==> src/rtl/game_round_controller.sv <==
// game_round_controller: lives-aware round sequencer with registered pacman-ghost collision detection
module game_round_controller #(
  parameter int N_GHOSTS    = 4,
  parameter int X_W         = 11,
  parameter int Y_W         = 10,
  parameter int HIT_RADIUS  = 16,
  parameter int MAX_LIVES   = 3,
  parameter int READY_TICKS = 120,
  parameter int DEATH_TICKS = 90,
  localparam int LW = $clog2(MAX_LIVES + 1),
  localparam int IW = (N_GHOSTS > 1) ? $clog2(N_GHOSTS) : 1,
  localparam int CW = $clog2(((READY_TICKS > DEATH_TICKS) ? READY_TICKS : DEATH_TICKS) + 1)
) (
  input  logic                    clk,
  input  logic                    rst,
  input  logic                    tick,
  input  logic                    start,
  input  logic [X_W-1:0]          pacman_x,
  input  logic [Y_W-1:0]          pacman_y,
  input  logic [N_GHOSTS*X_W-1:0] ghost_x,
  input  logic [N_GHOSTS*Y_W-1:0] ghost_y,
  input  logic [N_GHOSTS-1:0]     ghost_active,
  output logic [2:0]              state,
  output logic [LW-1:0]           lives,
  output logic                    move_en,
  output logic                    respawn,
  output logic                    pacman_is_dead,
  output logic [IW-1:0]           killer_id,
  output logic                    game_over
);
  typedef enum logic [2:0] {IDLE = 3'd0, READY = 3'd1, PLAY = 3'd2, DYING = 3'd3, GAME_OVER = 3'd4} state_t;
  localparam logic [X_W:0]    RX    = (X_W+1)'(HIT_RADIUS);
  localparam logic [Y_W:0]    RY    = (Y_W+1)'(HIT_RADIUS);
  localparam logic [LW-1:0]   LMAX  = LW'(MAX_LIVES);
  localparam logic [CW-1:0]   RLAST = CW'(READY_TICKS - 1);
  localparam logic [CW-1:0]   DLAST = CW'(DEATH_TICKS - 1);
  state_t              state_q, state_d;
  logic [LW-1:0]       lives_q, lives_d;
  logic [CW-1:0]       cnt_q, cnt_d;
  logic                move_en_q, move_en_d, respawn_q, respawn_d, hit_q;
  logic [IW-1:0]       killer_q, killer_d, kill_idx_q, kill_idx_d;
  logic [N_GHOSTS-1:0] hit_v;
  for (genvar g = 0; g < N_GHOSTS; g++) begin : g_hit
    logic signed [X_W:0] dx;
    logic signed [Y_W:0] dy;
    logic [X_W:0]        ax;
    logic [Y_W:0]        ay;
    assign dx       = $signed({1'b0, pacman_x}) - $signed({1'b0, ghost_x[g*X_W +: X_W]});
    assign dy       = $signed({1'b0, pacman_y}) - $signed({1'b0, ghost_y[g*Y_W +: Y_W]});
    assign ax       = dx[X_W] ? -dx : dx;
    assign ay       = dy[Y_W] ? -dy : dy;
    assign hit_v[g] = ghost_active[g] && (ax < RX) && (ay < RY);
  end
  // descending scan so the lowest hitting ghost is the one that sticks
  always_comb begin
    kill_idx_d = '0;
    for (int i = N_GHOSTS - 1; i >= 0; i--) kill_idx_d = hit_v[i] ? IW'(i) : kill_idx_d;
  end
  always_comb begin
    state_d   = state_q;
    lives_d   = lives_q;
    cnt_d     = cnt_q;
    killer_d  = killer_q;
    move_en_d = 1'b0;
    respawn_d = 1'b0;
    case (state_q)
      IDLE, GAME_OVER: if (start) begin
        state_d   = READY;
        lives_d   = LMAX;
        respawn_d = 1'b1;
        cnt_d     = '0;
      end
      READY: if (tick) begin
        state_d = (cnt_q == RLAST) ? PLAY : READY;
        cnt_d   = (cnt_q == RLAST) ? '0 : cnt_q + 1'b1;
      end
      PLAY: if (hit_q) begin
        state_d  = DYING;
        lives_d  = (lives_q == '0) ? '0 : lives_q - 1'b1;
        killer_d = kill_idx_q;
        cnt_d    = '0;
      end else begin
        move_en_d = tick;
      end
      DYING: if (tick) begin
        state_d   = (cnt_q != DLAST) ? DYING : (lives_q == '0) ? GAME_OVER : READY;
        respawn_d = (cnt_q == DLAST) && (lives_q != '0);
        cnt_d     = (cnt_q == DLAST) ? '0 : cnt_q + 1'b1;
      end
      default: state_d = IDLE;
    endcase
  end
  always_ff @(posedge clk) begin
    if (rst) begin
      state_q    <= IDLE;
      lives_q    <= LMAX;
      cnt_q      <= '0;
      move_en_q  <= 1'b0;
      respawn_q  <= 1'b0;
      killer_q   <= '0;
      hit_q      <= 1'b0;
      kill_idx_q <= '0;
    end else begin
      state_q    <= state_d;
      lives_q    <= lives_d;
      cnt_q      <= cnt_d;
      move_en_q  <= move_en_d;
      respawn_q  <= respawn_d;
      killer_q   <= killer_d;
      hit_q      <= |hit_v;
      kill_idx_q <= kill_idx_d;
    end
  end
  assign state          = state_q;
  assign lives          = lives_q;
  assign move_en        = move_en_q;
  assign respawn        = respawn_q;
  assign killer_id      = killer_q;
  assign pacman_is_dead = (state_q == DYING);
  assign game_over      = (state_q == GAME_OVER);
endmodule

==> config.mk <==
export PLATFORM = asap7
export DESIGN_NAME = game_round_controller
export DESIGN_NICKNAME = d
export VERILOG_FILES = /design/src/rtl/game_round_controller.sv
export SDC_FILE = /design/constraint.sdc
export NUM_CORES = 1
export LEC_CHECK = 0
export BUFFER_PORTS_ARGS = -buffer_cell BUFx2_ASAP7_75t_R
export CORE_ASPECT_RATIO = 1.1
export CORE_MARGIN = 1.5
export CORE_UTILIZATION = 45
export CORNER = BC
export CTS_CLUSTER_DIAMETER = 8
export DETAILED_ROUTE_END_ITERATION = 8
export PLACE_DENSITY = 0.74
export REMOVE_ABC_BUFFERS = 1
export SLEW_MARGIN = 20
export SYNTH_ARGS = -nofsm -noshare
export SYNTH_HDL_FRONTEND = slang
export SYNTH_SLANG_ARGS = --single-unit
==> constraint.sdc <==
# times in ps, capacitances in fF
create_clock -name clk -period 1210 [get_ports clk]
set_clock_uncertainty 15 [all_clocks]
set_input_delay 242 -clock clk [delete_from_list [all_inputs] [get_ports clk]]
set_output_delay 242 -clock clk [all_outputs]
set_load 10 [all_outputs]
==> results, run 1 <==
- The run finished with clean final reports.
- Across all setup checks in the final design, the least slack found is approximately 620 ps.
- The switching power total is between 0.1 and 0.15 mW.
- Setup repair after global routing left no endpoint under its margin.
- The share of the clock period used by the worst path after layout is ~49%.
- The share of total power dissipated in the clock network is under 10%.
- Post-CTS repair changed the size of 0 cells.
- The number of max-capacitance violations reported is 0.
- STA classifies the critical path startpoint as an input pin.
- The average via count per standard cell is about 7.5.
- STA classifies the critical path endpoint as a flip-flop.
- The total wire length is 2090 µm.
- In this run the cell area of the synthesized design comes to slightly below 100 µm².
- The mean cell area of the mapped netlist is ~0.12 µm².
- The count of hold-fix buffers inserted at cts is 0.
- The post-synthesis sequential element count is 19.
- Summed over all instances, the cell type with the most area after synthesis is XNOR2x2_ASAP7_75t_R.
- The reg-to-reg startpoint is state[0].
- Synthesis produced 840 cells.
- The detailed-routing iteration count for the pre-antenna-repair pass is 4.
- The slowest stage of the critical path is the AND5x1_ASAP7_75t_R cell.
- The worst hold path begins at lives[1].
- The critical path starts at pacman_y[2].
- The die extent in y is 18.5 µm.
- The top-level I/O count is 124.
- The endpoint required time on the critical path is between 1000 and 1500 ps.
- The switching share of total power is between 40 and 50%.
- In the final layout, the share of cells above drive strength 1 is between 50% and 60%.
- During placement, the flow inserted port buffers numbering between 100 and 150.
- The number of clock sinks is 19.
- The number of post-CTS setup repair buffers is 0.
- Counting instances in the post-synthesis netlist gives the leading cell types as 91 x INVx1_ASAP7_75t_R, 84 x NAND2x1_ASAP7_75t_R, 82 x XNOR2x2_ASAP7_75t_R.
- Of the total power, combinational logic draws around four fifths.
- The count of nets left with antenna violations after detail routing is 0.
- The number of filler instances in the final layout is 1158.
- The via count is around 7900.
- Setup violations remaining at the end of the flow were counted as 0.
- The die covers 316 µm².
- The final global-route overflow total is 0.
- The stage delay of the slowest cell on the critical path is 32 ps.
- The detailed router finished its first iteration with around 120 violations.
- The final net count is 1058.
- The number of warnings reported in the yosys synthesis log is 1.
- The share of total power dissipated in sequential elements is around an eighth.
- From synthesis to final layout, the design area changed by 10.2%.
- In this run, CTS created clock tree buffers numbering 3.
- Clock-pin slew was measured on the worst setup and hold paths at ~16 ps.
- Traced cell by cell, the critical path runs through BUFx2 > INVx2 > OR2x2 > AOI221x1 > FAx1 > INVx1 > MAJx2 > AO221x1 > OA211x2 > OA211x2 > NOR2x1 > AND5x1 > OR4x1 > AND5x1 > AND2x2 > OA31x2.
- In this run the standard cell core region covers roughly 210 µm².
- Measured against its own limit, the worst slew margin works out to 79.1%.
- The average wire per cell in the routed design is between 1.5 and 2 µm.
- The final period demand of the worst path is 588 ps.
- The combinational family with the most area after synthesis is compound AO/OA/AOI/OAI gates.
- The number of global-route vias before repair is roughly 7400.
- In the global route stage, overall resource usage came out at under 10%.
- The ratio of total power to cell area is between 2000 and 2500 nW/µm².
- For this run, design rule violations remaining after detail routing come to 0.
- The most used flip-flop cell after synthesis is DFFHQNx1_ASAP7_75t_R.
- The maximum number of pins on one net before global-route repair is 16.
- The clock tree buffer depth is 2.
- The initialized floorplan defines 56 standard-cell rows.
- The total area of multi-input combinational cells is 85.6 µm².
- The classification of the worst-slack hold path is reg2reg.
- The path type of the worst setup path is in2reg.
- The max-slew violation total from the final report is 0.
- The most common cell in the synthesized netlist is INVx1_ASAP7_75t_R.
- The first global-routing pass estimated 3340 µm of wire.
- The highest net fanout along the worst path is 10.
- In this run the static leakage power is approximately 73 nW.
- Once detailed placement completed, the half-perimeter wirelength came to roughly 1800 µm.
- The share of the Yosys chip area taken by registers is between 5 and 6%.
- The maximum resistive drop on vdd is between 800 and 900 µV.
- The CTS root buffer is BUFx4_ASAP7_75t_R.
- The finished cells cover 108 µm².
- The starting density of the core is 46.3%.
- The setup TNS after final layout is 0 ps.
- The post-synthesis simple-gate area fraction is between 20 and 30%.
- The synthesized netlist contains 50 unique library cells.
- The number of levels in the clock H-tree is 1.
- Once layout is complete, the utilization of the core stands at approximately half.
- At the end of routability-driven placement, the weighted congestion stood at approximately 0.58.
- The cell area after placement is between 100 and 150 µm².
- The number of antenna cells inserted is 0.
- The synthesized netlist devotes between 30% and 40% of its cell area to compound gates.
- Data on the critical path arrives at its endpoint at slightly above 600 ps.
- TritonCTS built the clock tree.
- Cell internal power was estimated by the tool at 0.123 mW.
- After synthesis, the cell types taking the most area are XNOR2x2_ASAP7_75t_R 13%, NAND2x1_ASAP7_75t_R 7.5%, DFFHQNx1_ASAP7_75t_R 5.6%.
- The die width is between 15 and 20 µm.
- The pre-CTS setup slack is ~580 ps.
- The xor-xnor portion of the synthesized cell area is between 10% and 20%.
- Registers take 5.54 µm².
- The hold violation total from the final report is 0.
- Of the post-synthesis cell area, the dominant cell type holds between 10 and 15%.
- After Yosys synthesis, full adders, half adders and majority gates account for 6.10% of the synthesized area.
- Counting flops with an async set or reset pin after synthesis yields a share of 0%.
- The source-to-sink clock delay at the later pin of the worst-skew pair is 38 ps.
- Total power for the finished layout comes to between 0.2 and 0.25 mW.
- The fmax is approximately 1700 MHz.
- For the pin with the worst max-slew slack, the measured transition is ~67 ps.
## registers in the layout, indices dropped and copies added (netlist names)
name / flops
respawn: 1
state: 3
killer_id: 2
kill_idx_q: 2
cnt_q: 7
move_en: 1
lives: 2
hit_q: 1
## stage by stage
step | std cells | hold slack, ps
4_1_cts | 1053 | 24.1
6_report | 1053 | 25.3
3_3_place_gp | 1049 | 23.8
3_5_place_dp | 1049 | 23.8
5_1_grt | 1053 | 25.5
2_1_floorplan | 814 | 22.4
## placed cells by master (no fill, tap or decap), types with 4 or more instances in the layout
cell                    n
INVx1_ASAP7_75t_R      91
AOI211x1_ASAP7_75t_R    5
AND4x1_ASAP7_75t_R     15
AOI221x1_ASAP7_75t_R    4
INVx2_ASAP7_75t_R       4
NOR2x1_ASAP7_75t_R     16
XNOR2x2_ASAP7_75t_R    82
NAND2x1_ASAP7_75t_R    84
AO21x1_ASAP7_75t_R     49
OA31x2_ASAP7_75t_R      7
OA21x2_ASAP7_75t_R     35
DFFHQNx1_ASAP7_75t_R   19
BUFx2_ASAP7_75t_R     124
NAND3x1_ASAP7_75t_R    13
OR3x1_ASAP7_75t_R      21
XOR2x2_ASAP7_75t_R     33
AO32x1_ASAP7_75t_R      5
AO211x2_ASAP7_75t_R     9
OA211x2_ASAP7_75t_R    31
AO221x1_ASAP7_75t_R    10
OR2x2_ASAP7_75t_R      20
OAI21x1_ASAP7_75t_R    28
MAJx2_ASAP7_75t_R      41
AO22x1_ASAP7_75t_R      8
XNOR2x1_ASAP7_75t_R     6
AOI22x1_ASAP7_75t_R     5
AOI21x1_ASAP7_75t_R    19
OR4x1_ASAP7_75t_R       8
NOR3x1_ASAP7_75t_R      7
AND2x2_ASAP7_75t_R     48
AND5x1_ASAP7_75t_R      9
AO31x2_ASAP7_75t_R     19
AND3x1_ASAP7_75t_R     31
OR5x1_ASAP7_75t_R       9
## layer usage
layer	track usage (%)	up-vias	wire, µm	part of all wire (%)
M3	16.5	353	1040	50
M6	0	0	0	0
M5	2.02	2	90	4.3
M4	1.71	79	171	8.2
M7	0	-	0	0
M1	-	3188	-	-
M2	17.1	4285	789	38
## critical path: cells and delay by family
kind | cells | cell delay, ps
fa+ha+maj | 2 | 52
simple gates | 6 | 130
compound gates | 5 | 122
buf+inv | 3 | 55
## cell families (layout without fill, tap and decap cells)
| logic type | count (synthesis) | after routing |
|---|---|---|
| AND/OR/NAND/NOR | 289 | 289 |
| AO/OA/AOI/OAI | 243 | 243 |
| adder cells (fa/ha/maj) | 44 | 44 |
| buffers and inverters | 124 | 225 |
| flip-flops | 19 | 19 |
| XOR/XNOR | 121 | 121 |
## layout make-up
type	instances	area share (%)
multi-input cells	697	79.1
inverters	98	4.16
well taps	112	3.02
flip-flops and latches	19	5.12
clock buffers	4	0.350
repair buffers	123	8.28
## final timing paths
path / end / slack [ps] / cells after the start
min: lives[0] / 25 / 1
max reg2reg: cnt_q[5] / 904 / 10
min reg2reg: lives[0] / 25 / 1
max: hit_q / 622 / 16
## power groups by stage
stage                     Combinational, mW  Sequential, mW  Clock, mW
final                                 0.180          0.0292     0.0145
after global routing                  0.188          0.0293     0.0150
after CTS                             0.180          0.0292     0.0144
after detailed placement              0.180          0.0301          0
after global placement                0.179          0.0301          0
after floorplan                       0.150          0.0298          0
Note: power is estimated with default switching activity, not from simulation.
==> run 2: changes to the inputs <==
Clock period 1210 ps to 560 ps, I/O delays scaled along.
==> run 2 against run 1 <==
Net effect:
- core utilization is 0.076 points higher
- flip-flop and latch count unchanged
- worst hold slack got worse by 1.9 ps
- global-route usage fell by 0.085 points
- largest power group unchanged
==> results, run 2 (same netlist as run 1, synthesis figures left out) <==
- The die width is 17.1 µm (unchanged).
- The post-route worst setup slack came to 103 ps (-519 ps).
- Ranked by flip-flop count, first place goes to cnt_q.
- The total global-route track usage is 7.67% (-0.085 points).
- The maximum number of pins on one net before global-route repair is 16 (unchanged).
- In this run the most critical hold path is launched from lives[1].
- The half-perimeter wire length of the detailed placement result was 1840 µm (about the same).
- The die extent in y is 18.5 µm (unchanged).
- Setup repair after global routing left no endpoint under its margin.
- The via count was 7954 (+0.59%).
- The fraction of layout instances using a drive strength above 1 is 50.4% (unchanged).
- The final weighted congestion in routability-driven placement is 0.582 (about the same).
- The setup TNS after final layout was 0 ps (unchanged).
- The worst hold path terminates at lives[0].
- The pin slew with the least headroom to its limit is 67.3 ps (+0.539 ps).
- The hold violation total from the final report came to 0 (unchanged).
- The count of hold-fix buffers inserted at cts is 0 (unchanged).
- The setup path with the least slack is of type in2reg.
- The number of setup violations in the final report is 0 (unchanged).
- The site row count came to 56 (unchanged).
- The number of buffers created by CTS was 3 (unchanged).
- The total wire length is 2090 µm (about the same).
- The commonest non-fill, non-tap cell in the layout is BUFx2_ASAP7_75t_R.
- The number of max-capacitance violations reported came to 0 (unchanged).
- The sort of element at the end of the critical path is a flip-flop.
- The max-slew violation total from the final report came to 0 (unchanged).
- The number of clock sinks is 19 (unchanged).
- The share of the clock period used by the worst path after layout is between 80% and 90%.
- The post-detailed-route DRC marker count is 0 (unchanged).
- The min-delay analysis places its worst path in the category reg2reg.
- The number of cells on the worst hold path was 1 (unchanged).
- The top-level I/O count is 124 (unchanged).
- The layout-stage area growth over the synthesis result is 10.4%.
- The fmax is roughly 2200 MHz.
- The minimum setup slack among reg-to-reg paths is 252 ps (-651 ps).
- The first-pass GRT wire length is 3300 µm (-1.2%).
- The remaining max-slew budget at the tightest pin is 79.0% (-0.17 points).
- The source-to-sink clock delay at the later pin of the worst-skew pair was 39 ps (about the same).
- The number of global-route vias before repair is 7288 (-1.7%).
- The highest net fanout along the worst path is 10 (unchanged).
- The routed length on M2 is 795 µm (+0.76%).
- The number of antenna cells inserted is 0 (unchanged).
- The M4 wirelength from detailed routing was 174 µm (+1.8%).
- The pre-CTS setup slack was 58.1 ps (-520 ps).
- The stage delay of the slowest cell on the critical path is 31 ps (about the same).
- The number of levels in the clock H-tree is 1 (unchanged).
- The flip-flop count of the largest register after layout is 7 (unchanged).
- The static leakage power was 73.0 nW (+0.25%).
- The die area is 316 µm² (unchanged).
- The average via count per standard cell is 7.55 (+0.59%).
- The flow ran to the end, and the final reports show no timing, DRC or antenna violations.
- The count of nets left with antenna violations after detail routing is 0 (unchanged).
- The number of post-CTS setup repair buffers was 0 (unchanged).
- The worst flop-to-flop path endpoint is cnt_q[5].
- The endpoint required time on the critical path is 577 ps (-650 ps).
- The clock tree buffer depth is 2 (unchanged).
- The placeable core region is 212 µm² (unchanged).
- The library cells used most frequently in the layout, excluding fill and tap cells, are 123 x BUFx2_ASAP7_75t_R, 91 x INVx1_ASAP7_75t_R, 84 x NAND2x1_ASAP7_75t_R.
- The maximum resistive drop on vdd came to 1800 µV (+120%).
- The highest metal layer carrying signal wires in the routed design is M5.
- The violation count after the first detailed-routing iteration is 126 (+6.8%).
- The final global-route overflow total is 0 (unchanged).
- The gate family responsible for the most delay along the worst path is simple AND/OR/NAND/NOR gates.
- The reg-to-reg startpoint is state[0].
- The post-cts repair resize count is 0 (unchanged).
- The data arrival time of the critical path is 474 ps (-130 ps).
- The TritonCTS clock tree is done.
- The number of cells on the worst reg-to-reg path is 10 (unchanged).
- The final-layout worst hold slack is 23.3 ps (-1.93 ps).
- The port buffer count is 123 (unchanged).
- The starting density of the core is 46.3% (unchanged).
- STA classifies the critical path startpoint as an input pin.
- The clock-pin slew reported for the worst setup and hold paths after clock tree synthesis is 16 ps (about the same).
- The number of buffer and inverter instances along the worst setup path is 3 (unchanged).
- The M3 wirelength from detailed routing is 1020 µm (-1.3%).
- The critical path's slowest cell is AND5x1_ASAP7_75t_R.
- The final period demand of the worst path is 457 ps.
- The CTS root buffer is BUFx4_ASAP7_75t_R.
- The average wire per cell in the routed design is 1.98 µm (about the same).
- Walking the worst path, the cells encountered are BUFx2 > INVx2 > OR2x2 > AOI221x1 > FAx1 > INVx1 > MAJx2 > AO221x1 > OA211x2 > OA211x2 > NOR2x1 > AND5x1 > OR4x1 > AND5x1 > AND2x2 > OA31x2.
- The final net count came to 1058 (unchanged).
- The detailed-routing iteration count for the pre-antenna-repair pass is 5 (+1).
- The ratio of total power to cell area is 4550 nW/µm² (+120%).
## run 2: changes by cell type in the layout (fill, tap and decap cells not counted)
cell | before | now
BUFx12_ASAP7_75t_R | 0 | 1
BUFx2_ASAP7_75t_R | 124 | 123
## run 2: cell type report
class	instances	area, µm²
clock buffers	4	0.539
fillers	1158	104
inverters	98	4.51
multi-input cells	697	85.6
flip-flops and latches	19	5.54
well taps	112	3.27
repair buffers	123	8.97
## run 2: where the power goes
group	internal (mW)	leakage (nW)	total, mW	switching, mW
Sequential	0.0574	3.05	0.0630	0.00559
Clock	0.0249	0.457	0.0412	0.0163
Combinational	0.193	69.5	0.389	0.196
Total	0.276	73.0	0.494	0.218
## run 2: worst reg2reg max path, stage delays in order, from the launching register on
cell	delay, ps
DFFHQNx1_ASAP7_75t_R	52
INVx1_ASAP7_75t_R	30
OR3x1_ASAP7_75t_R	20
OAI21x1_ASAP7_75t_R	8
AO21x1_ASAP7_75t_R	24
AO21x1_ASAP7_75t_R	27
OR3x1_ASAP7_75t_R	32
OR3x1_ASAP7_75t_R	29
OR2x2_ASAP7_75t_R	24
XOR2x2_ASAP7_75t_R	26
AND2x2_ASAP7_75t_R	14
## run 2: how the worst max path moves through the flow
stage,to,cells past startpoint,slack (ps),from
after CTS,kill_idx_q[1],16,104,pacman_y[1]
after floorplan,kill_idx_q[1],15,102,ghost_y[31]
final,hit_q,16,103,pacman_y[2]
after detailed placement,kill_idx_q[1],16,58,pacman_y[1]
after global routing,hit_q,16,91,pacman_y[2]
after global placement,hit_q,16,61,pacman_y[2]
## run 2: per-stage QoR
| step | instances | power, mW | instance area (µm²) | util (%) |
|---|---|---|---|---|
| 6_report | 1053 | 0.494 | 108 | 51.1 |
| 2_1_floorplan | 814 | 0.388 | 95.7 | - |
| 5_1_grt | 1053 | 0.511 | 108 | 51.1 |
| 3_5_place_dp | 1049 | 0.454 | 108 | 50.8 |
| 3_3_place_gp | 1049 | 0.452 | 108 | 50.8 |
| 4_1_cts | 1053 | 0.494 | 108 | 51.1 |
## run 2: layer usage
metal,vias up,global-route usage (%)
M1,3187,-
M2,4304,17.3
M3,384,16.1
M4,79,1.61
M5,0,2.03
M6,0,0
M7,-,0
==> run 3: changes to the inputs <==
Clock period 560 ps to 470 ps, I/O delays scaled along.
==> run 3 against run 2 <==
Net effect:
- critical path depth stayed put
- wire length down 0.62%
- power rose by 19%
- sequential power increased by 19%
- non-clock buffer count increased by 7
- critical path type unchanged
- critical endpoint is now kill_idx_q[1]
==> results, run 3 (same netlist as run 1, synthesis figures left out) <==
- The violation count after the first detailed-routing iteration is 164 (+30%).
- The site row count was 56 (unchanged).
- Leaving out fill and tap cells, the most frequent cells in the layout are 123 x BUFx2_ASAP7_75t_R, 91 x INVx1_ASAP7_75t_R, 84 x NAND2x1_ASAP7_75t_R.
- The total wire length is 2070 µm (-0.62%).
- The library cell used most frequently in the layout, excluding fill and tap cells, is BUFx2_ASAP7_75t_R.
- The half-perimeter wire length of the detailed placement result is 1840 µm (-0.16%).
- The die extent in y was 18.5 µm (unchanged).
- The path type of the worst setup path is in2reg.
- The max-slew violation total from the final report was 0 (unchanged).
- The maximum resistive drop on vdd is 1930 µV (+7.2%).
- The static leakage power was 73.4 nW (+0.64%).
- The share of the clock period used by the worst path after layout is between 90% and 100%.
- In this design, the largest share of critical-path delay is due to simple AND/OR/NAND/NOR gates.
- The placeable core region is 212 µm² (unchanged).
- The pin slew with the least headroom to its limit is 66.2 ps (-1.05 ps).
- The cell count after placement was 1056 (+0.67%).
- The CTS root buffer is BUFx4_ASAP7_75t_R.
- The average via count per standard cell is 7.43 (-1.6%).
- The fraction of layout instances using a drive strength above 1 came to 50.7% (+0.37 points).
- The average wire per cell in the routed design is 1.96 µm (-1.3%).
- The number of setup violations in the final report came to 0 (unchanged).
- The source-to-sink clock delay at the later pin of the worst-skew pair came to 39 ps (about the same).
- The clock-pin slew reported for the worst setup and hold paths after clock tree synthesis is 16 ps (about the same).
- The post-cts repair resize count is 0 (unchanged).
- The number of filler instances in the final layout is 1172 (+1.2%).
- The endpoint required time on the critical path is 486 ps (-91 ps).
- TritonCTS built the clock tree.
- The M3 wirelength from detailed routing is 1010 µm (-0.78%).
- The final standard cell count with taps included and fillers excluded is 1060 (+0.66%).
- The hold path startpoint is lives[1].
- The post-route total power is 0.590 mW (+19%).
- The post-detailed-route DRC marker count is 0 (unchanged).
- The number of max-capacitance violations reported is 0 (unchanged).
- The total global-route track usage is 7.63% (-0.040 points).
- The layout-stage area growth over the synthesis result is 11.0%.
- The number of antenna cells inserted came to 0 (unchanged).
- The flip-flop count of the largest register after layout is 7 (unchanged).
- The hold violation total from the final report is 0 (unchanged).
- The final global-route overflow total came to 0 (unchanged).
- The top-level I/O count was 124 (unchanged).
- The clock tree buffer depth is 2 (unchanged).
- The number of global-route vias before repair is 7329 (+0.56%).
- The critical path's slowest cell is AND5x1_ASAP7_75t_R.
- The die area is 316 µm² (unchanged).
- The port buffer count is 123 (unchanged).
- The number of post-CTS setup repair buffers came to 0 (unchanged).
- The final weighted congestion in routability-driven placement is 0.569 (-2.3%).
- The detailed-routing iteration count for the pre-antenna-repair pass came to 4 (-1).
- The count of nets left with antenna violations after detail routing is 0 (unchanged).
- The number of buffer and inverter instances along the worst setup path is 1 (-2).
- STA classifies the critical path endpoint as a flip-flop.
- The reg-to-reg startpoint is state[0].
- The starting density of the core is 46.3% (unchanged).
- Ranked by flip-flop count, first place goes to cnt_q.
- The data arrival time of the critical path is 441 ps (-33 ps).
- The signal on the critical path passes through BUFx2 > XNOR2x2 > OA211x2 > AO211x2 > AND2x2 > FAx1 > MAJx2 > MAJx2 > MAJx2 > MAJx2 > XNOR2x2 > OR3x1 > NAND2x1 > AND5x1 > AO21x2 > AND4x2.
- The number of buffers created by CTS is 3 (unchanged).
- The path class of the tightest hold or removal check is reg2reg.
- The first-pass GRT wire length is 3270 µm (-1.0%).
- The startpoint type of the worst setup path is an input pin.
- In this run the worst setup path begins at pacman_y[1].
- The die width is 17.1 µm (unchanged).
- The number of clock sinks is 19 (unchanged).
- The count of hold-fix buffers inserted at cts was 0 (unchanged).
- Setup repair after global routing left no endpoint under its margin.
- The stage delay of the slowest cell on the critical path is 34 ps (+3 ps).
- The final period demand of the worst path is around 430 ps.
- The routed length on M2 came to 792 µm (-0.38%).
- The highest layer used for signal routing is M5.
- The final net count was 1065 (+0.66%).
- The via count is 7877 (-0.97%).
- The number of levels in the clock H-tree is 1 (unchanged).
- The flow ran to the end, and the final reports show no timing, DRC or antenna violations.
- Among the stages of the critical path, the cell type that occurs most often is MAJx2_ASAP7_75t_R.
- The maximum number of pins on one net before global-route repair was 16 (unchanged).
- The fmax is roughly 2400 MHz.
- The ratio of total power to cell area is 5410 nW/µm² (+19%).
- The M4 wirelength from detailed routing was 162 µm (-6.9%).
- The highest net fanout along the worst path is 4 (-6).
- The remaining max-slew budget at the tightest pin is 79.3% (+0.33 points).
- The setup TNS after final layout came to 0 ps (unchanged).
run 3: power by group:
group          switching [mW]  internal [mW]
clock                  0.0196         0.0296
combinational           0.233          0.232
sequential            0.00667         0.0684
run 3: worst paths after layout:
check,endpoint,cells after the start,slack (ps)
setup / recovery,kill_idx_q[1],16,45
hold reg to reg,lives[0],1,25
setup reg to reg,cnt_q[5],10,161
hold / removal,lives[0],1,25
run 3: layout make-up:
type                       instances  area, µm²  share of cell area (%)
multi-input combinational        697       85.6                    78.5
timing repair buffer             130       9.58                    8.78
sequential                        19       5.54                    5.08
tap                              112       3.27                    2.99
clock buffer                       4      0.539                   0.495
inverter                          98       4.51                    4.13
run 3: stage by stage:
stage	hold slack, ps	area, µm²	worst slack (ps)	utilization [%]
2_1_floorplan	22.4	95.7	29.6	-
3_3_place_gp	23.6	109	4.34	51.1
3_5_place_dp	24.0	109	1.55	51.1
4_1_cts	24.2	109	46.9	51.4
5_1_grt	26.1	109	38.4	51.4
6_report	24.8	109	45.0	51.4
run 3: worst reg2reg max path, stage delays in order, from the launching register on:
cell	delay [ps]
DFFHQNx1_ASAP7_75t_R	52
INVx1_ASAP7_75t_R	31
OR3x1_ASAP7_75t_R	20
OAI21x1_ASAP7_75t_R	9
AO21x1_ASAP7_75t_R	25
AO21x1_ASAP7_75t_R	27
OR3x1_ASAP7_75t_R	32
OR3x1_ASAP7_75t_R	29
OR2x2_ASAP7_75t_R	24
XOR2x2_ASAP7_75t_R	26
AND2x2_ASAP7_75t_R	14
run 3: per-layer routing:
layer,vias up,global-route usage (%)
M5,0,2.27
M4,78,1.49
M3,316,15.9
M6,0,0
M7,-,0
M1,3200,-
M2,4283,17.1
